--- config.mk ---
export PLATFORM = ihp-sg13g2
export DESIGN_NAME = ro_measure_ctrl
export DESIGN_NICKNAME = d
export VERILOG_FILES = /design/src/rtl/ro_pkg.sv /design/src/rtl/ro_sync2.sv /design/src/rtl/ro_measure_ctrl.sv
export SDC_FILE = /design/constraint.sdc
export NUM_CORES = 1
export LEC_CHECK = 0
export BUFFER_PORTS_ARGS = -buffer_cell sg13g2_buf_2
export CAP_MARGIN = 20
export CORE_AREA = 22 22 240 156
export DETAILED_ROUTE_END_ITERATION = 16
export DIE_AREA = 0 0 262 178
export PLACE_DENSITY = 0.4
export SLEW_MARGIN = 15
export SYNTH_ARGS = -nofsm -noshare
export SYNTH_HDL_FRONTEND = slang
export SYNTH_SLANG_ARGS = --single-unit
--- constraint.sdc ---
create_clock -name clk -period 2.2 [get_ports clk]
set_input_delay 0.33 -clock clk [delete_from_list [all_inputs] [get_ports clk]]
set_output_delay 0.33 -clock clk [all_outputs]
set_load 0.01 [all_outputs]
--- src/rtl/ro_pkg.sv ---
// Shared state encoding and default sizing for the ring-oscillator measurement block.
package ro_pkg;

   typedef enum logic [1:0] {
      ST_IDLE    = 2'd0,
      ST_SETTLE  = 2'd1,
      ST_MEASURE = 2'd2,
      ST_DONE    = 2'd3
   } ro_state_e;

   localparam int CNT_W_DEF      = 16;
   localparam int GATE_W_DEF     = 16;
   localparam int SETTLE_CYC_DEF = 8;

endpackage

--- src/rtl/ro_sync2.sv ---
// Two-flop synchronizer bringing the free-running ring-oscillator output into clk.
module ro_sync2 (
   input  logic clk,
   input  logic rst,
   input  logic d_i,
   output logic q_o
);

   logic ff1_q;
   logic ff2_q;

   always_ff @(posedge clk or posedge rst) begin
      if (rst) begin
         ff1_q <= 1'b0;
         ff2_q <= 1'b0;
      end else begin
         ff1_q <= d_i;
         ff2_q <= ff1_q;
      end
   end

   assign q_o = ff2_q;

endmodule

--- src/rtl/ro_measure_ctrl.sv ---
// Gated edge counter for a ring oscillator: enable, settle, count over a window, report.
//   state      | meaning
//   ST_IDLE    | waiting for start, oscillator off
//   ST_SETTLE  | oscillator on, SETTLE_CYC cycles before counting
//   ST_MEASURE | counting synchronized rising edges for gate_cycles cycles
//   ST_DONE    | result registered, done pulse
module ro_measure_ctrl
   import ro_pkg::*;
#(
   parameter int CNT_W      = CNT_W_DEF,
   parameter int GATE_W     = GATE_W_DEF,
   parameter int SETTLE_CYC = SETTLE_CYC_DEF
) (
   input  logic              clk,
   input  logic              rst,
   input  logic              start,
   input  logic              abort,
   input  logic [GATE_W-1:0] gate_cycles,
   input  logic              ro_in,
   output logic              ro_en,
   output logic              busy,
   output logic              done,
   output logic [CNT_W-1:0]  count,
   output logic              overflow
);

   localparam int SET_W = $clog2(SETTLE_CYC + 1);
   localparam int TMR_W = (GATE_W > SET_W) ? GATE_W : SET_W;

   ro_state_e         state_q, state_d;
   logic [TMR_W-1:0]  tmr_q, tmr_d;
   logic [GATE_W-1:0] gate_q, gate_d;
   logic [CNT_W-1:0]  cnt_q, cnt_d;
   logic              ovf_q, ovf_d;
   logic [CNT_W-1:0]  count_q;
   logic              res_ovf_q;
   logic              ro_sync;
   logic              ro_prev_q;
   logic              ro_rise;

   ro_sync2 u_sync (
      .clk (clk),
      .rst (rst),
      .d_i (ro_in),
      .q_o (ro_sync)
   );

   assign ro_rise = ro_sync & ~ro_prev_q;

   always_ff @(posedge clk or posedge rst) begin
      if (rst) begin
         state_q   <= ST_IDLE;
         tmr_q     <= '0;
         gate_q    <= '0;
         cnt_q     <= '0;
         ovf_q     <= 1'b0;
         count_q   <= '0;
         res_ovf_q <= 1'b0;
         ro_prev_q <= 1'b0;
      end else begin
         state_q   <= state_d;
         tmr_q     <= tmr_d;
         gate_q    <= gate_d;
         cnt_q     <= cnt_d;
         ovf_q     <= ovf_d;
         ro_prev_q <= ro_sync;
         // result becomes visible in the same cycle done is high
         if (state_d == ST_DONE) begin
            count_q   <= cnt_d;
            res_ovf_q <= ovf_d;
         end
      end
   end

   always_comb begin
      state_d = state_q;
      tmr_d   = tmr_q;
      gate_d  = gate_q;
      cnt_d   = cnt_q;
      ovf_d   = ovf_q;
      unique case (state_q)
         ST_IDLE: begin
            if (start && !abort) begin
               gate_d = gate_cycles;
               cnt_d  = '0;
               ovf_d  = 1'b0;
               if (gate_cycles == '0) begin
                  state_d = ST_DONE;
               end else begin
                  state_d = ST_SETTLE;
                  tmr_d   = TMR_W'(SETTLE_CYC - 1);
               end
            end
         end
         ST_SETTLE: begin
            if (abort) begin
               state_d = ST_IDLE;
            end else if (tmr_q == '0) begin
               state_d = ST_MEASURE;
               tmr_d   = TMR_W'(gate_q) - TMR_W'(1);
            end else begin
               tmr_d = tmr_q - TMR_W'(1);
            end
         end
         ST_MEASURE: begin
            if (abort) begin
               state_d = ST_IDLE;
            end else begin
               if (ro_rise) begin
                  if (cnt_q == {CNT_W{1'b1}}) ovf_d = 1'b1;
                  else                        cnt_d = cnt_q + CNT_W'(1);
               end
               if (tmr_q == '0) state_d = ST_DONE;
               else             tmr_d   = tmr_q - TMR_W'(1);
            end
         end
         ST_DONE: state_d = ST_IDLE;
         default: state_d = ST_IDLE;
      endcase
   end

   assign ro_en    = (state_q == ST_SETTLE) || (state_q == ST_MEASURE);
   assign busy     = (state_q != ST_IDLE);
   assign done     = (state_q == ST_DONE);
   assign count    = count_q;
   assign overflow = res_ovf_q;

endmodule

### Yosys cells after proc, flatten, opt, wreduce, memory -nomap -nowiden

Cells that the tools add are included.

* output and inout bits: 20
* register bits after elaboration: 71

* reduce and logical (&&, ||, !) cells: 10
* muxes and demuxes: 24
* add/subtract/negate cells: 3
* bitwise gates (word level): 2
* equal/unequal tests: 10

Operator list (number)
* $mux 16: 10
* $pmux 16 s3: 1
* $logic_not 16->1: 2
* $pmux 16 s2: 1
* $sub 16x1->16 const B: 2
* $add 16x1->16 const B: 1
* $eq 16x16->1 const B: 1
* $mux 2: 6
* $ne 2x2->1 const B: 5
* $pmux 2 s4: 1
* $eq 2x2->1 const B: 3
* $reduce_and 6->1: 1
* $mux 1: 4
* $reduce_bool 3->1: 1
* $eq 2x1->1 const B: 1
* $logic_not 2->1: 1
* $pmux 1 s2: 1
* $reduce_and 2->1: 1
* $reduce_bool 2->1: 1
* $and 1x1->1: 1
* $logic_and 1x1->1: 1
* $logic_not 1->1: 1
* $logic_or 1x1->1: 1
* $not 1->1: 1

### Logic depth before layout (Yosys ltp)

Gate-level depths: netlist of run 1.

* depth in word-level cells: 5
* mapped depth: 11
* gate-level depth less buffers: 7

### Hierarchy

Synthesis of run 1 repeated with hierarchy kept, for this count alone.

* cells, all modules: 387
* area, all modules: 6810.8 um2

Modules (own cells, without submodules)
* ro_measure_ctrl: cells an instance 384, area an instance 6705.6 um2, instances 1
* ro_sync2: cells an instance 3, area an instance 105.2 um2, instances 1

### Worst setup path before layout of run 1

OpenSTA, ideal clock, no wires.

* path type: flip-flop to flip-flop
* start point: reg tmr_q[0]
* end point: reg count_q[5], in the netlist count[5]
* data arrival time: 1.410 ns
* data required time: 2.078 ns
* clock period less this slack: 1.532 ns
* slack: 0.668 ns
* cell stages (with the launch flop): 9
* buffers on the path: 3
* path through: dfrbpq_1 > buf_8 > nor4_2 > and3_1 > buf_8 > nand4_1 > a221oi_1 > buf_8 > mux2_1

* longest elaborated chain between the ends: 5

Ends and longest elaborated chain
* from (decl): line ro_measure_ctrl.sv:31 `logic [TMR_W-1:0] tmr_q, tmr_d;`
* from (signal assigned): line ro_measure_ctrl.sv:62 `tmr_q <= tmr_d;`
* $logic_not 16->1 (*): line ro_measure_ctrl.sv:98, ro_measure_ctrl.sv:113
* $mux 2, on equally long branches: line ro_measure_ctrl.sv:113, ro_measure_ctrl.sv:98
* $mux 2, on equally long branches: line ro_measure_ctrl.sv:106, ro_measure_ctrl.sv:96
* $pmux 2 s4 (*): line ro_measure_ctrl.sv:81 `unique case (state_q)`
* $eq 2x2->1 (*): line ro_measure_ctrl.sv:68 `if (state_d == ST_DONE) begin`
* to (signal assigned): line ro_measure_ctrl.sv:69 `count_q <= cnt_d;`
* to (decl): line ro_measure_ctrl.sv:35 `logic [CNT_W-1:0] count_q;`

Every way passes the cells marked *; elsewhere a longest branch is shown, timed or not.
A chain may end at the register's enable or synchronous reset.

### Final worst setup path of run 1

* start point: reg tmr_q[7]
* end point: reg tmr_q[2]

* longest elaborated chain between the ends: 4

Ends and longest elaborated chain
* $logic_not 16->1 (*): line ro_measure_ctrl.sv:98, ro_measure_ctrl.sv:113
* $mux 16: line ro_measure_ctrl.sv:98 `end else if (tmr_q == '0) begin`
* $mux 16: line ro_measure_ctrl.sv:96 `if (abort) begin`
* $pmux 16 s3: line ro_measure_ctrl.sv:81

Every way passes the cells marked *; elsewhere a longest branch is shown, timed or not. The select of a mux whose other input is x is not followed.

==> flow_summary_export.csv, run 1 <==
group,metric,value,unit
worst_setup_path,worst_ep_arrival_time,1910,ps
detailed_routing,wirelength_metal2,6580,µm
layout,final_cell_mix,"71 x dfrbpq_1, 44 x buf_2, 38 x o21ai_1",
layout,design_area,8190,µm²
outcome,status,"finished with violations",
worst_setup_path,crit_fanout,8,
worst_setup_path,critPathRequiredTime,2370,ps
pwr,p_total,3.69,mW
global_route,grt_max_degree,17,
clocking,post_cts_resized,0,
synth,synth.top_cell.area_share,49.4,%
timing,worst_slew_pin_slew,368,ps
global_route,grt_pass1_vias,3349,
pwr,powerDensity,450,nW/µm²
layout,nets,497,
synth,synth_compound_gate_area_share,12.6,%
clocking,postCtsHoldBufs,0,
detailed_routing,vias,3129,
detailed_routing,routed_wirelength,14800,µm
timing,grt_setup_unrepaired,"false",
worst_setup_path,worst_setup_path_end_kind,"register",
timing,finalHoldViolations,0,
synth,synthMuxAreaShare,8.51,%
synth,yosysUniqueCellTypes,29,
pwr,power.leakage,1330,nW
timing,fin_crit_sh,79.0,%
synth,ys_ff_latch,71,
worst_setup_path,crit_path_max_incr_delay,250,ps
layout,drive_above_1_share,13.7,%
pwr,ir_worst_vdd,22.1,mV
synth,synth.net_count,428,
worst_setup_path,startpoint_type,"register",
detailed_routing,avgRoutedWirePerCell,30.7,µm
floorplan,start_util,24.4,%
timing,slew_headroom,85.3,%
clocking,cts_tree,"done",
detailed_routing,first_iter_violations,147,
worst_setup_path,cpLargestDelayFamily,"simple AND/OR/NAND/NOR gates",
timing,fin_worst_skew,2.88,ps
synth,synth-simple-area-share,22.2,%
timing,fmax,576,MHz
synth,ys_seq_area_share,49.4,%
placed_design,placement.io_buffers,40,
layout,final_util,28.4,%
synth,syn_area,7040,µm²
detailed_routing,route.metal4.wl,166,µm
floorplan,fp.coreArea,28800,µm²
synth,yosysTopAreaCell,"dfrbpq_1",
global_route,track_usage,4.39,%
worst_setup_path,cp_slowest_cell,"nor4_1",
timing,drv_slew,0,
worst_setup_path,crit_type,"reg -> reg",
synth,synth_comb_area_leader,"simple AND/OR/NAND/NOR gates",
timing,drv_fanout,1,
floorplan,row_count,35,
detailed_routing,top_layer,"Metal4",
worst_setup_path,worstPathCellList,"nor4_1 > and3_1 > buf_1 > and3_1 > nor2_1 > buf_2 > a221oi_1 > o21ai_1",
synth,synth.area.top_cells,"dfrbpq_1 49%, mux2_1 8.5%, o21ai_1 4.9%",
timing,setup_viol,0,
clocking,cts_setup_buffers,0,
clocking,cts_buffer_depth,2,
flow_run,cap_violations,0,
clocking,cts.sinks,71,
timing,tns,0,ps
hold_path,hp-class,"in -> reg",
outcome,violations,"fanout limit",
detailed_routing,route.detailed.drc,0,
clocking,insertion_delay,290,ps
floorplan,die_w,262,µm
floorplan,die_height,178,µm
clocking,cts-root-buf,"buf_8",
global_route,grt_pass1_wl,22800,µm
synth,yosys.area_share.xor_xnor,2.06,%
worst_setup_path,crit_top_cell,"and3_1",
detailed_routing,wl_metal3,8090,µm
clocking,clk_pin_slew_worst_paths,30,ps
layout,final_common_cell,"dfrbpq_1",
placed_design,placed_cell_area,7390,µm²
floorplan,taps,0,
layout,fillers,1938,
detailed_routing,drt_first_pass_iters,4,
timing,period_needed,1740,ps
clocking,htree_levels,4,
global_route,antenna_found_initial,0,
placed_design,gp_congestion,0.490,
synth,syn_avg_cell_area,17.3,µm²
worst_setup_path,critPathBufInv,2,
layout,diodes,0,
clocking,cts_made_buffers,17,
synth,netlist_instances,407,
detailed_routing,routed_via_density,6.48,
floorplan,io_pins,41,
placed_design,hpwlAfterDp,11600,µm
layout,syn2layout_area_growth,16.3,%
synth,yosysWarnings,1,
floorplan,die_area,46600,µm²
global_route,overflow,0,
detailed_routing,ant_nets,0,
==> metal layers <==
layer,up-vias,GRT usage [%]
Metal5,-,0
Metal2,1426,9.03
Metal4,0,0
Metal1,1664,-
Metal3,39,8.53
==> where the power goes <==
group	total, mW	switching, mW	internal, mW
clock network	1.57	0.467	1.10
logic	0.221	0.119	0.102
registers	1.90	0.0612	1.84
==> synth_stat cells (all sizes together) <==
cell,number
xor2,6
inv,16
nand2,22
or3,2
o21ai,38
buf,25
mux2,33
nor2,28
nand2b,13
nor4,16
a22oi,10
xnor2,4
and2,7
nand3b,1
nor3,19
nand4,9
nand3,21
dfrbpq,71
or2,4
a21oi,20
nor2b,9
or4,3
a21o,12
a221oi,7
and3,11
==> per-stage QoR <==
| stage | instances | hold WS (ps) | setup WS (ps) |
|---|---|---|---|
| CTS | 483 | 107 | 499 |
| global route | 483 | 100 | 336 |
| finish | 483 | 126 | 463 |
| global placement | 457 | 186 | 456 |
| detailed placement | 457 | 186 | 429 |
| floorplan | 407 | 184 | 424 |
==> path summary, 6_finish.rpt <==
check,start,end,slack [ps],cells past startpoint
max,tmr_q[7],tmr_q[2],460,8
min,ro_in,u_sync.ff1_q,130,1
max reg2reg,tmr_q[7],tmr_q[2],460,8
min reg2reg,u_sync.ff1_q,u_sync.q_o,190,0
max in group asynchronous,rst,tmr_q[3],1330,4
min in group asynchronous,rst,gate_q[12],360,2
==> flip-flops by register name (all words and copies together) (netlist names) <==
signal,flops
ro_prev_q,1
gate_q,16
state_q,2
u_sync.ff1_q,1
ovf_q,1
cnt_q,16
u_sync.q_o,1
tmr_q,16
overflow,1
count,16
==> cells by family after synthesis <==
group / after synthesis
simple gates: 165
compound gates: 87
flops: 71
buf+inv: 41
mux: 33
xor+xnor: 10
==> final cells by class <==
type	instances	area (µm²)	share of cell area [%]
flip-flops and latches	71	3480	42.5
clock buffers	17	749	9.15
clock inverters	9	49.0	0.598
inverters	16	87.1	1.06
repair buffers	75	624	7.62
multi-input cells	295	3200	39.1
Note: power is estimated with default switching activity, not from simulation.
==> run 2, diff against run 1 <==
==> constraint.sdc (replaced) <==
create_clock -name clk -period 1.8 [get_ports clk]
set_input_delay 0.27 -clock clk [delete_from_list [all_inputs] [get_ports clk]]
set_output_delay 0.27 -clock clk [all_outputs]
set_load 0.01 [all_outputs]
==> flow_summary_export.csv, run 2 (synthesis results as in run 1) <==
group,metric,value,unit
outcome,status,"finished with violations",
outcome,violations,"fanout limit",
worst_setup_path,startpoint_type,"register",
floorplan,taps,0,
timing,slew_headroom,84.5,%
layout,diodes,0,
worst_setup_path,worstPathCellList,"nor4_1 > and3_1 > nand4_1 > a221oi_1 > buf_2 > buf_1 > mux2_1",
global_route,grt_pass1_vias,3445,
detailed_routing,wl_metal3,8380,µm
timing,drv_fanout,1,
timing,period_needed,1620,ps
worst_setup_path,worst_setup_path_end_kind,"register",
worst_setup_path,crit_path_max_incr_delay,240,ps
pwr,clock_power_share,42.3,%
worst_setup_path,critPathRequiredTime,1970,ps
clocking,insertion_delay,290,ps
placed_design,placement.io_buffers,40,
timing,holdWs,65.1,ps
floorplan,die_w,262,µm
detailed_routing,route.detailed.drc,0,
detailed_routing,first_iter_violations,85,
placed_design,hpwlAfterDp,11800,µm
clocking,cts-root-buf,"buf_8",
timing,worst_slew_pin_slew,388,ps
timing,tns,0,ps
timing,drv_slew,0,
pwr,power.leakage,1330,nW
floorplan,die_area,46600,µm²
global_route,track_usage,4.50,%
global_route,antenna_found_initial,0,
timing,setup_viol,0,
floorplan,row_count,35,
layout,syn2layout_area_growth,17.4,%
timing,finalHoldViolations,0,
detailed_routing,wirelength_metal2,6590,µm
pwr,p_int,3.72,mW
layout,drive_above_1_share,13.6,%
global_route,grt_pass1_wl,23600,µm
clocking,cts_buffer_depth,2,
layout,final_util,28.7,%
clocking,cts_made_buffers,17,
worst_setup_path,cp_slowest_cell,"and3_1",
pwr,powerDensity,546,nW/µm²
global_route,overflow,0,
worst_setup_path,crit_type,"reg -> reg",
global_route,grt_max_degree,17,
worst_setup_path,crit_fanout,8,
layout,multiInputGateArea,3200,µm²
floorplan,fp.coreArea,28800,µm²
detailed_routing,drt_first_pass_iters,4,
detailed_routing,route.metal4.wl,173,µm
placed_design,gp_congestion,0.489,
clocking,postCtsHoldBufs,0,
flow_run,cap_violations,0,
pwr,combPwrFrac,6.6,%
layout,final_cell_mix,"71 x dfrbpq_1, 43 x buf_2, 39 x buf_1",
clocking,cts_tree,"done",
clocking,clk_pin_slew_worst_paths,30,ps
floorplan,start_util,24.4,%
clocking,cts_setup_buffers,0,
layout,nets,506,
timing,grt_setup_unrepaired,"false",
layout,fillers,1928,
floorplan,die_height,178,µm
floorplan,io_pins,41,
detailed_routing,routed_wirelength,15100,µm
timing,fin_crit_sh,89.9,%
worst_setup_path,worst_ep_arrival_time,1790,ps
timing,fin_worst_skew,2.25,ps
detailed_routing,routed_via_density,6.50,
detailed_routing,vias,3197,
detailed_routing,avgRoutedWirePerCell,30.8,µm
detailed_routing,ant_nets,0,
clocking,post_cts_resized,0,
pwr,pwr-share-seq,51.1,%
hold_path,hp-class,"in -> reg",
clocking,cts.sinks,71,
pwr,power_switching,0.794,mW
layout,final_common_cell,"dfrbpq_1",
pwr,ir_worst_vdd,14.3,mV
clocking,htree_levels,4,
pwr,swShare,17.6,%
layout,register_area,3480,µm²
timing,fmax,618,MHz
[run 2: cell count changes in the layout (fill, tap and decap cells not counted), sizes merged]
cell  previous run  this run
buf             92       101
[run 2: layer usage]
layer   up-vias  share of wire [%]  track usage (%)
Metal4        0                1.1                0
Metal2     1492                 44             9.07
Metal3       23                 55             8.89
Metal5        -                  0                0
Metal1     1682                  -                -
[run 2: power by group through the flow]
| stage | registers (mW) | logic [mW] | clock network, mW |
|---|---|---|---|
| final | 2.31 | 0.299 | 1.91 |
| after floorplan | 2.31 | 0.207 | 0 |
| after detailed placement | 2.33 | 0.301 | 0 |
| after global routing | 2.32 | 0.334 | 2.01 |
| after global placement | 2.32 | 0.304 | 0 |
| after CTS | 2.31 | 0.304 | 1.95 |
[run 2: layout make-up]
type                    count  area share (%)
clock buffers              17            9.07
clock inverters             9           0.593
inverters                  16            1.05
multi-input cells         295            38.7
flip-flops and latches     71            42.1
repair buffers             84            8.50
[run 2: per-stage QoR]
stage | cell area [µm²] | cells | worst slack [ps] | total power, mW
6_report | 8260 | 492 | 181 | 4.52
3_3_place_gp | 7470 | 466 | 132 | 2.63
5_1_grt | 8260 | 492 | 33.7 | 4.66
4_1_cts | 8260 | 492 | 144 | 4.56
2_1_floorplan | 7040 | 407 | 84.4 | 2.52
3_5_place_dp | 7470 | 466 | 114 | 2.63
[run 2: final timing paths]
kind | from | end | slack, ps | depth (start not counted)
min in group asynchronous | rst | state_q[0] | 410 | 3
hold / removal | ro_in | u_sync.ff1_q | 70 | 1
setup reg to reg | tmr_q[8] | count[15] | 180 | 7
hold reg to reg | u_sync.ff1_q | u_sync.q_o | 190 | 0
setup / recovery | tmr_q[8] | count[15] | 180 | 7
max in group asynchronous | rst | gate_q[2] | 980 | 4
[run 2: worst max-delay path, delay by kind of cell, from the launching register on]
family	cells	cell delay (ps)
AOI/OAI and AO/OA	1	160
DFF	1	200
muxes	1	180
and+or+nand+nor	3	600
buffers and inverters	2	360
==> run 3, diff against run 2 <==
--- a/config.mk
+++ b/config.mk
@@ -10,7 +10,6 @@
 export CORE_AREA = 22 22 240 156
 export DETAILED_ROUTE_END_ITERATION = 16
 export DIE_AREA = 0 0 262 178
-export PLACE_DENSITY = 0.4
 export SLEW_MARGIN = 15
 export SYNTH_ARGS = -nofsm -noshare
 export SYNTH_HDL_FRONTEND = slang
==> constraint.sdc (replaced) <==
create_clock -name clk -period 2.1 [get_ports clk]
set_input_delay 0.315 -clock clk [delete_from_list [all_inputs] [get_ports clk]]
set_output_delay 0.315 -clock clk [all_outputs]
set_load 0.01 [all_outputs]
==> flow_summary_export.csv, run 3 (synthesis results as in run 1) <==
group,metric,value,unit
timing,tns,0,ps
floorplan,die_w,262,µm
global_route,grt_max_degree,17,
worst_setup_path,r2r_slack,290,ps
layout,multiInputGateArea,3200,µm²
timing,worst_slack,285,ps
pwr,p_int,3.18,mW
pwr,ir_worst_vdd,3.73,mV
hold_path,whs_path_depth,1,
timing,setup_viol,0,
placed_design,hpwlAfterDp,11500,µm
detailed_routing,wl_metal3,7140,µm
detailed_routing,first_iter_violations,220,
floorplan,die_area,46600,µm²
detailed_routing,ant_nets,0,
pwr,swShare,17.3,%
timing,fmax,551,MHz
pwr,pwr-share-seq,51.7,%
detailed_routing,avgRoutedWirePerCell,30.6,µm
worst_setup_path,critPathRequiredTime,2280,ps
global_route,antenna_found_initial,0,
worst_setup_path,r2r-end,"count[7]",
pwr,clock_power_share,42.4,%
clocking,insertion_delay,300,ps
pwr,combPwrFrac,5.9,%
global_route,overflow,0,
floorplan,die_height,178,µm
timing,grt_setup_unrepaired,"false",
worst_setup_path,worstPathCellList,"nor4_2 > and3_1 > nand4_1 > a221oi_1 > buf_2 > buf_1 > mux2_1",
timing,fin_crit_sh,86.4,%
clocking,cts_tree,"done",
outcome,status,"finished with violations",
clocking,cts_setup_buffers,0,
worst_setup_path,worst-path-stages,7,
worst_setup_path,worst_ep_arrival_time,1990,ps
hold_path,hp-class,"in -> reg",
worst_setup_path,startpoint,"tmr_q[0]",
layout,register_area,3480,µm²
worst_setup_path,crit_type,"reg -> reg",
global_route,grt_pass1_vias,3395,
floorplan,io_pins,41,
worst_setup_path,r2r_cells,7,
worst_setup_path,critPathBufInv,2,
clocking,post_cts_resized,0,
worst_setup_path,cpLargestDelayFamily,"simple AND/OR/NAND/NOR gates",
worst_setup_path,critPathCapture,"count[7]",
worst_setup_path,worst_setup_path_end_kind,"register",
timing,drv_slew,0,
layout,nets,494,
layout,diodes,0,
timing,worst_slew_pin_slew,393,ps
worst_setup_path,startpoint_type,"register",
clocking,cts.sinks,71,
worst_setup_path,reg2reg_from,"tmr_q[0]",
timing,finalHoldViolations,0,
timing,drv_fanout,1,
clocking,postCtsHoldBufs,0,
timing,fin_worst_skew,5.70,ps
floorplan,taps,0,
layout,final_common_cell,"dfrbpq_1",
timing,holdWs,106,ps
detailed_routing,route.metal4.wl,369,µm
detailed_routing,routed_via_density,6.96,
layout,fillers,1913,
layout,drive_above_1_share,13.1,%
detailed_routing,route.detailed.drc,0,
global_route,track_usage,4.34,%
clocking,clk_pin_slew_worst_paths,30,ps
placed_design,gp_congestion,0.496,
pwr,powerDensity,472,nW/µm²
detailed_routing,wirelength_metal2,7050,µm
layout,final_cell_mix,"71 x dfrbpq_1, 41 x buf_2, 38 x o21ai_1",
clocking,cts_buffer_depth,2,
pwr,power_switching,0.667,mW
timing,slew_headroom,84.3,%
worst_setup_path,cp_slowest_cell,"nor4_2",
floorplan,fp.coreArea,28800,µm²
layout,syn2layout_area_growth,15.9,%
placed_design,pre_cts_ws,283,ps
detailed_routing,vias,3340,
outcome,violations,"fanout limit",
clocking,htree_levels,4,
worst_setup_path,crit_fanout,8,
floorplan,row_count,35,
detailed_routing,drt_first_pass_iters,4,
clocking,cts_made_buffers,17,
clocking,cts-root-buf,"buf_8",
placed_design,placement.io_buffers,40,
global_route,grt_pass1_wl,22800,µm
pwr,power.leakage,1340,nW
detailed_routing,routed_wirelength,14700,µm
timing,period_needed,1810,ps
worst_setup_path,crit_path_max_incr_delay,270,ps
floorplan,start_util,24.4,%
flow_run,cap_violations,0,
-- run 3: layout make-up --
type	instances	area share (%)
Sequential cell	71	42.6
Multi-Input combinational cell	295	39.2
Clock buffer	17	9.18
Timing Repair Buffer	72	7.32
Inverter	16	1.07
Clock inverter	9	0.600
-- run 3: per-layer routing --
metal	share of wire (%)	GRT usage [%]	up-vias
Metal3	49	7.50	93
Metal5	0.74	0	-
Metal2	48	10.1	1578
Metal1	-	-	1661
Metal4	2.5	0	8
-- run 3: through the flow --
| stage | std cells | utilization, % | instance area [µm²] | total power, mW |
|---|---|---|---|---|
| 6_report | 480 | 28.3 | 8160 | 3.85 |
| 2_1_floorplan | 407 | - | 7040 | 2.16 |
| 5_1_grt | 480 | 28.3 | 8160 | 3.97 |
| 4_1_cts | 480 | 28.3 | 8160 | 3.88 |
| 3_5_place_dp | 454 | 25.5 | 7360 | 2.23 |
| 3_3_place_gp | 454 | 25.5 | 7360 | 2.22 |
-- run 3: power groups by stage --
stage	clock network (mW)	registers, mW	logic [mW]
after global placement	0	2.00	0.220
after CTS	1.66	1.99	0.227
after floorplan	0	1.98	0.178
after detailed placement	0	2.01	0.225
final	1.63	1.99	0.227
after global routing	1.71	2.00	0.253
-- run 3: worst min-delay path by stage --
stage / startpoint / end
after floorplan: u_sync.ff1_q / u_sync.q_o
after global placement: u_sync.ff1_q / u_sync.q_o
after detailed placement: u_sync.ff1_q / u_sync.q_o
after CTS: ro_in / u_sync.ff1_q
after global routing: ro_in / u_sync.ff1_q
final: ro_in / u_sync.ff1_q
